`src/rtl/uart_tx_queue_if.sv`:
```
// Write-side and transmitter-side signals of the UART TX byte queue.
// master: CPU/UART side (drives wen, wdata, clr_overflow, tx_ready); slave: the queue.
interface uart_tx_queue_if #(
  parameter int AW = 4
);
  logic          wen;
  logic [7:0]    wdata;
  logic          clr_overflow;
  logic          tx_ready;
  logic          tx_start;
  logic [7:0]    tx_bus;
  logic          full;
  logic          empty;
  logic [AW:0]   count;
  logic          overflow;

  modport master (
    output wen, wdata, clr_overflow, tx_ready,
    input  tx_start, tx_bus, full, empty, count, overflow
  );

  modport slave (
    input  wen, wdata, clr_overflow, tx_ready,
    output tx_start, tx_bus, full, empty, count, overflow
  );
endinterface

```
`src/rtl/uart_tx_queue.sv`:
```
// Circular byte FIFO that feeds a uart_tx start/ready handshake.
// Ports: clk, reset (sync, active-low), bus (slave modport: write side, tx side, status).
module uart_tx_queue #(
  parameter int DEPTH = 16,
  parameter int AW    = 4
) (
  input  logic           clk,
  input  logic           reset,
  uart_tx_queue_if.slave bus
);

  typedef enum logic [1:0] {
    IDLE,
    WAIT_BUSY,
    WAIT_DONE
  } state_t;

  localparam logic [AW:0] FULL_CNT = (AW+1)'(DEPTH);

  logic [7:0]    mem_q [DEPTH];
  logic [AW-1:0] wptr_q;
  logic [AW-1:0] rptr_q;
  logic [AW:0]   count_q;
  logic [AW:0]   count_d;
  state_t        state_q;
  logic          tx_start_q;
  logic [7:0]    tx_bus_q;
  logic          ovf_q;
  logic          ovf_d;

  logic full;
  logic empty;
  logic wr_ok;
  logic drop;
  logic pop;

  always_comb begin
    full  = (count_q == FULL_CNT);
    empty = (count_q == '0);
    wr_ok = bus.wen && !full;
    drop  = bus.wen && full;
    pop   = (state_q == IDLE) && !empty && bus.tx_ready;

    count_d = count_q;
    if (wr_ok && !pop)
      count_d = count_q + 1'b1;
    else if (!wr_ok && pop)
      count_d = count_q - 1'b1;

    // a dropped write in the same cycle as a clear keeps the flag set
    ovf_d = ovf_q;
    if (drop)
      ovf_d = 1'b1;
    else if (bus.clr_overflow)
      ovf_d = 1'b0;
  end

  always_ff @(posedge clk) begin
    if (reset && wr_ok)
      mem_q[wptr_q] <= bus.wdata;
  end

  always_ff @(posedge clk) begin
    if (!reset) begin
      wptr_q     <= '0;
      rptr_q     <= '0;
      count_q    <= '0;
      ovf_q      <= 1'b0;
      state_q    <= IDLE;
      tx_start_q <= 1'b0;
      tx_bus_q   <= 8'h00;
    end else begin
      count_q <= count_d;
      ovf_q   <= ovf_d;
      if (wr_ok)
        wptr_q <= wptr_q + 1'b1;
      unique case (state_q)
        IDLE: begin
          if (pop) begin
            tx_bus_q   <= mem_q[rptr_q];
            rptr_q     <= rptr_q + 1'b1;
            tx_start_q <= 1'b1;
            state_q    <= WAIT_BUSY;
          end else begin
            tx_start_q <= 1'b0;
          end
        end
        WAIT_BUSY: begin
          // hold start until the transmitter shows it took the byte
          if (!bus.tx_ready) begin
            tx_start_q <= 1'b0;
            state_q    <= WAIT_DONE;
          end
        end
        WAIT_DONE: begin
          tx_start_q <= 1'b0;
          if (bus.tx_ready)
            state_q <= IDLE;
        end
        default: begin
          tx_start_q <= 1'b0;
          state_q    <= IDLE;
        end
      endcase
    end
  end

  assign bus.tx_start = tx_start_q;
  assign bus.tx_bus   = tx_bus_q;
  assign bus.full     = full;
  assign bus.empty    = empty;
  assign bus.count    = count_q;
  assign bus.overflow = ovf_q;

endmodule

```
`src/flat_wrapper.sv`:
```
// flat-port wrapper written by rule: the top's interface ports become plain ports
module uart_tx_queue_flat 
#(
  parameter int DEPTH = 16,
  parameter int AW    = 4
)
  (clk, reset, bus_wen, bus_wdata, bus_clr_overflow, bus_tx_ready, bus_tx_start, bus_tx_bus, bus_full, bus_empty, bus_count, bus_overflow);
  uart_tx_queue_if #(.AW(AW)) bus_i ();
  input  logic clk;
  input  logic reset;
  input wire logic [$bits(bus_i.wen)-1:0] bus_wen;
  input wire logic [$bits(bus_i.wdata)-1:0] bus_wdata;
  input wire logic [$bits(bus_i.clr_overflow)-1:0] bus_clr_overflow;
  input wire logic [$bits(bus_i.tx_ready)-1:0] bus_tx_ready;
  output wire logic [$bits(bus_i.tx_start)-1:0] bus_tx_start;
  output wire logic [$bits(bus_i.tx_bus)-1:0] bus_tx_bus;
  output wire logic [$bits(bus_i.full)-1:0] bus_full;
  output wire logic [$bits(bus_i.empty)-1:0] bus_empty;
  output wire logic [$bits(bus_i.count)-1:0] bus_count;
  output wire logic [$bits(bus_i.overflow)-1:0] bus_overflow;
  assign bus_i.wen = bus_wen;
  assign bus_i.wdata = bus_wdata;
  assign bus_i.clr_overflow = bus_clr_overflow;
  assign bus_i.tx_ready = bus_tx_ready;
  assign bus_tx_start = bus_i.tx_start;
  assign bus_tx_bus = bus_i.tx_bus;
  assign bus_full = bus_i.full;
  assign bus_empty = bus_i.empty;
  assign bus_count = bus_i.count;
  assign bus_overflow = bus_i.overflow;
  uart_tx_queue #(.DEPTH(DEPTH), .AW(AW)) u_core (.clk(clk), .reset(reset), .bus(bus_i));
endmodule
```
`config.mk`:
```
export PLATFORM = asap7
export DESIGN_NAME = uart_tx_queue_flat
export DESIGN_NICKNAME = d
export VERILOG_FILES = /design/src/rtl/uart_tx_queue_if.sv /design/src/rtl/uart_tx_queue.sv /design/src/flat_wrapper.sv
export SDC_FILE = /design/constraint.sdc
export NUM_CORES = 1
export LEC_CHECK = 0
export ABC_AREA = 1
export BUFFER_PORTS_ARGS = -buffer_cell BUFx2_ASAP7_75t_R
export CORE_MARGIN = 1.2
export CORE_UTILIZATION = 63
export CORNER = BC
export DETAILED_ROUTE_END_ITERATION = 10
export PLACE_DENSITY_LB_ADDON = 0.15
export SLEW_MARGIN = 20
export SYNTH_ARGS = -nofsm -noshare
export SYNTH_HDL_FRONTEND = slang
export SYNTH_SLANG_ARGS = --single-unit
```
`constraint.sdc`:
```
# times in ps, capacitances in fF
create_clock -name clk -period 290 [get_ports clk]
set_input_delay 58 -clock clk [delete_from_list [all_inputs] [get_ports clk]]
set_output_delay 58 -clock clk [all_outputs]
set_load 10 [all_outputs]
```
==> reports/metrics.yaml, run 1 <==
drt:
  first_pass_iters: 4
  vias: 8214
  viasPerCell: 6.755
  drt-total-wl_um: 2413
  ant_nets: 0
  drt_drc_violations_left: 0
  drt-initial-drc-count: 96
  highest_layer: "M5"
  route.m3.wl_um: 1194
  wl_m2_um: 974
  route.m4.wl_um: 208
  drt-wirelength-per-cell_um: 1.984
worst_setup_path:
  crit_family: "simple AND/OR/NAND/NOR gates"
  r2r-end: "u_core.bus.count[3]"
  worstPathMaxFanout: 4
  path_depth: 11
  crit_chain: "NAND2x2 > INVx1 > NAND2x1 > OAI21x1 > NOR2x1 > FAx1 > FAx1 > XNOR2x2 > AND3x1 > NOR2x1 > AOI21x1"
  rrSetupSlack_ps: 28
  critical_path_class: "flip-flop to flip-flop"
  critical_path.slowest_cell: "DFFHQNx1"
  crit_buf_inv: 1
  cp.arrival_ps: 310
  slowest_delay_ps: 43
  required_ps: 338
  cp-end-kind: "flip-flop"
  endpoint: "u_core.bus.count[3]"
  worstSetupStartpointType: "flip-flop"
  r2r_start: "u_core.bus.count[0]"
  crit_path_start: "u_core.bus.count[0]"
  reg2reg_depth: 11
placed_design:
  pre_cts_slack_ps: 31.07
  place_hpwl_um: 1648
  place_congestion: 0.5567
  portBuffers: 29
  place_inst: 1184
floorplanning:
  ios: 30
  die_w_um: 16.80
  initial_core_util: 0.6507
  die_h_um: 16.80
  rows: 52
  fp.coreArea_um2: 200.9
  die_area_um2: 282.4
sta:
  tns_ps: 0
  post-route-min-period_ps: 261.8
  worst_slew_margin_rel: 0.6578
  setup_viol: 0
  rsz0062_at_grt: "no"
  finalCritPeriodShare: 0.9029
  hold_viol: 0
  slew_violations: 0
  finClkSkew_ps: 4.288
  fmax_ghz: 3.819
  setup_ws_ps: 28.16
  tightest_slew_ps: 109.5
  whs_ps: 4.749
cells_and_area:
  area_growth_pct: 5.476
  nets: 1114
  final_common_cell: "NOR2x1"
  finalNonFillerCells: 1216
  final_cell_mix: "274 x NOR2x1, 182 x AOI21x1, 160 x INVx1"
  layout-drive-gt1-share: 0.1547
  diodes: 0
clocking:
  clk_latency_ps: 63
  clock_path_buffers: 2
  htreeDepth: 4
  cts_resized: 0
  root_buffer: "BUFx4"
  cts_hold_buffers: 0
  cts.sinks: 153
  cts_tree: "built"
  cts_inserted_buffers: 17
  cts_setup_buffers: 0
  path_clk_slew_ps: 13
pwr:
  internal_power_mw: 2.012
  p_sw_mw: 1.124
  p_leak_nw: 84.52
  combPwrFrac: 0.363
  total_power_mw: 3.137
  ir_drop_mv: 8.064
  powerDensity_nw_per_um2: 22750
  power_frac_seq: 0.359
  pwr-share-clk: 0.278
  swShare: 0.3584
synthesis:
  synthCells: 1091
  avgSynthCellArea_um2: 0.1198
  mappedNetlistArea_um2: 130.7
  synth_fp_nets: 1106
  ys.warnings.count: 1
  ys_types: 27
  synth_seq_cells: 153
  ys_seq_area_frac: 0.3413
grt:
  track_usage: 0.1090
  first_global_vias: 7701
  grt_start_max_net_pins: 41
  grt-ovfl-total: 0
  grt_pass1_wl_um: 3905
min_path:
  hold_depth: 2
  hold_class: "input pin to flip-flop"
flow_run:
  maxCapViolCount: 0
run_status:
  outcome: "completed"
synth_stat cells:
cell	n	share of area
NOR2x1	274	0.18
AOI21x1	182	0.16
INVx1	160	0.054
DFFHQNx1	153	0.34
AO21x1	65	0.043
NAND2x1	53	0.035
BUFx2	42	0.023
OAI21x1	35	0.031
NOR2x2	24	0.027
BUFx6f	18	0.020
NAND2x2	18	0.020
AND2x2	15	0.010
OA21x2	13	0.010
AND3x1	7	0.0047
BUFx3	7	0.0047
BUFx5	6	0.0054
AOI211x1	5	0.0067
FAx1	2	0.0031
NAND3x1	2	0.0025
XNOR2x2	2	0.0025
XOR2x2	2	0.0025
BUFx10	1	0.0016
BUFx12f	1	0.0020
INVx2	1	0.00045
NOR3x1	1	0.0012
OA211x2	1	0.00089
OR3x1	1	0.00067
sequential cells by signal (all words and copies together) (netlist names):
signal,count
u_core.bus.count,5
u_core.bus.overflow,1
u_core.bus.tx_bus,8
u_core.bus.tx_start,1
u_core.mem_q,128
u_core.rptr_q,4
u_core.state_q,2
u_core.wptr_q,4
kinds of logic (layout without fill, tap and decap cells):
group | count (synthesis) | in the layout | share of synthesized area
flip-flops | 153 | 153 | 0.3413
AND/OR/NAND/NOR | 395 | 395 | 0.2847
AO/OA/AOI/OAI | 301 | 301 | 0.2549
adder cells (fa/ha/maj) | 2 | 2 | 0.003123
XOR/XNOR | 4 | 4 | 0.004907
buffers and inverters | 236 | 257 | 0.1111
power by group through the flow:
stage	registers, mW	logic, mW	clock network (mW)
after CTS	1.13	1.14	0.876
after global routing	1.13	1.19	0.900
final	1.13	1.14	0.874
after detailed placement	1.15	1.14	0
after global placement	1.15	1.13	0
after floorplan	1.15	1.02	0
worst register-to-register path, stage by stage, from the launching register on:
cell,delay [ps]
DFFHQNx1,43
NAND2x2,16
INVx1,9
NAND2x1,15
OAI21x1,17
NOR2x1,21
FAx1,31
FAx1,27
XNOR2x2,28
AND3x1,20
NOR2x1,10
AOI21x1,9
metrics by stage:
stage                 util  cell area [µm²]
finish              0.6863            137.9
global route        0.6863            137.9
CTS                 0.6863            137.9
detailed placement  0.6564            131.9
global placement    0.6564            131.9
floorplan                -            130.7
metal layers:
layer	up-vias	global-route usage
M6	0	0
M1	3379	-
M7	-	0
M3	328	0.2236
M2	4469	0.2650
M5	0	0.01825
M4	38	0.02051
how the worst min path moves through the flow:
stage | startpoint | endpoint | slack [ps]
after floorplan | u_core.mem_q[11][0] | u_core.mem_q[11][0] | 43
after global placement | u_core.mem_q[11][5] | u_core.mem_q[11][5] | 44
after detailed placement | u_core.mem_q[11][5] | u_core.mem_q[11][5] | 44
after CTS | bus_tx_ready | u_core.state_q[1] | 3
after global routing | bus_tx_ready | u_core.state_q[1] | 2
final | bus_tx_ready | u_core.state_q[1] | 5
layout make-up:
cell class / count / area (µm²)
clock buffer: 26 / 5.526
sequential: 153 / 44.61
clock inverter: 6 / 0.4811
inverter: 161 / 7.057
fill: 1131 / 63.03
multi-input combinational: 702 / 71.59
timing repair buffer: 64 / 5.584
tap: 104 / 3.033
No activity file was read; power rests on OpenSTA's default activity.
==> run 2, diff against run 1 <==
- BUFFER_PORTS_ARGS: -buffer_cell BUFx2_ASAP7_75t_R -> -buffer_cell BUFx4_ASAP7_75t_R
- CORE_ASPECT_RATIO: not set -> 0.8
==> reports/metrics.yaml, run 2 (same netlist as run 1, synthesis figures left out) <==
run_status:
  outcome: "completed"
drt:
  drt-wirelength-per-cell_um: 2.086  # +5.1%
  drt_drc_violations_left: 0  # unchanged
  drt-total-wl_um: 2499  # +3.6%
  viasPerCell: 7.010  # +3.8%
  vias: 8398  # +2.2%
  ant_nets: 0  # unchanged
  first_pass_iters: 3  # -1
  drt-initial-drc-count: 145  # +51%
worst_setup_path:
  worstPathMaxFanout: 4  # unchanged
  crit_family: "simple AND/OR/NAND/NOR gates"
  slowest_delay_ps: 53  # +10 ps
  cp-end-kind: "flip-flop"
  critical_path_class: "flip-flop to flip-flop"
  worstSetupStartpointType: "flip-flop"
  cp.arrival_ps: 324  # +14 ps
  required_ps: 341  # +3 ps
  critical_path.slowest_cell: "DFFHQNx1"
  crit_chain: "NAND2x2 > INVx1 > NAND2x1 > OAI21x1 > NOR2x1 > FAx1 > FAx1 > XNOR2x2 > AND3x1 > NOR2x1 > AOI21x1"
  crit_buf_inv: 1  # unchanged
placed_design:
  portBuffers: 29  # unchanged
  place_hpwl_um: 1655  # +0.43%
  place_congestion: 0.5548  # -0.34%
  postPlaceCellArea_um2: 131.9  # unchanged
cells_and_area:
  area_growth_pct: 5.878
  multiInputGateArea_um2: 71.59  # unchanged
  regMostFlops: "u_core.mem_q"
  stdcell_area_um2: 138.4  # +0.38%
  final_common_cell: "NOR2x1"
  fillerInstances: 1113  # -1.6%
  register_area_um2: 44.61  # unchanged
  layout-drive-gt1-share: 0.1486  # -0.006126
  nets: 1107  # -0.63%
  diodes: 0  # unchanged
  final_cell_mix: "274 x NOR2x1, 182 x AOI21x1, 160 x INVx1"
  largest_register_ffs: 128  # unchanged
clocking:
  cts.sinks: 153  # unchanged
  root_buffer: "BUFx4"
  cts_setup_buffers: 0  # unchanged
  cts_inserted_buffers: 17  # unchanged
  htreeDepth: 4  # unchanged
  cts_hold_buffers: 0  # unchanged
  cts_tree: "built"
  path_clk_slew_ps: 13  # about the same
  clk_latency_ps: 64  # about the same
  clock_path_buffers: 2  # unchanged
  cts_resized: 0  # unchanged
grt:
  grt_start_max_net_pins: 41  # unchanged
  grt-ovfl-total: 0  # unchanged
  track_usage: 0.1113  # +0.002385
  grt_pass1_wl_um: 3930  # +0.64%
  first_global_vias: 7605  # -1.2%
flow_run:
  maxCapViolCount: 0  # unchanged
sta:
  tightest_slew_ps: 113.7  # +4.142 ps
  rsz0062_at_grt: "no"
  slew_violations: 0  # unchanged
  setup_viol: 0  # unchanged
  hold_viol: 0  # unchanged
  finClkSkew_ps: 4.373  # +0.08453 ps
  finalCritPeriodShare: 0.9401  # +0.03722
  tns_ps: 0  # unchanged
  worst_slew_margin_rel: 0.6448  # -0.01294
  fmax_ghz: 3.668  # -4.0%
  post-route-min-period_ps: 272.6  # +10.79 ps
floorplanning:
  die_h_um: 15.28  # -9.0%
  die_w_um: 18.51  # +10%
  rows: 47  # -9.6%
  fp.coreArea_um2: 203.5  # +1.3%
  die_area_um2: 282.8  # +0.16%
  initial_core_util: 0.6423  # -0.008344
  ios: 30  # unchanged
pwr:
  powerDensity_nw_per_um2: 23450  # +3.1%
  ir_drop_mv: 11.82  # +47%
  p_leak_nw: 85.44  # +1.1%
min_path:
  hold_class: "input pin to flip-flop"
run 2: final timing paths:
check	from	end	slack, ps	cells past startpoint
worst max-delay path	u_core.bus.count[0]	u_core.bus.count[3]	17	11
worst min-delay path	bus_tx_ready	u_core.state_q[1]	7	2
worst min register to register	u_core.mem_q[11][2]	u_core.mem_q[11][2]	45	3
worst max register to register	u_core.bus.count[0]	u_core.bus.count[3]	17	11
run 2: layer usage:
metal	GRT usage	up-vias	wire length, µm
M1	-	3363	-
M2	0.2831	4550	1044
M3	0.2164	450	1171
M4	0.02642	35	253
M5	0.01396	0	29
M6	0	0	0
M7	0	-	0
run 2: per-stage QoR:
step                setup WS (ps)    util  hold slack (ps)  power (mW)  std cells
finish                      17.36  0.6801            6.931       3.246       1198
global route                5.231  0.6801            3.899       3.332       1198
CTS                         17.68  0.6801            5.405       3.250       1198
detailed placement          21.57  0.6480            44.50       2.322       1167
global placement            23.56  0.6480            44.07       2.315       1167
floorplan                   31.62       -            43.34       2.167       1091
run 2: cell type report:
class,instances,area share
multi-input cells,702,0.5172
flip-flops and latches,153,0.3223
inverters,161,0.05098
repair buffers,57,0.04245
clock buffers,23,0.04182
well taps,94,0.01980
clock inverters,8,0.005372
run 2: where the power goes:
group	switching (mW)	internal (mW)	leakage, nW
combinational	0.728	0.438	54.5
clock	0.352	0.596	6.29
sequential	0.0791	1.05	24.7
total	1.16	2.09	85.4
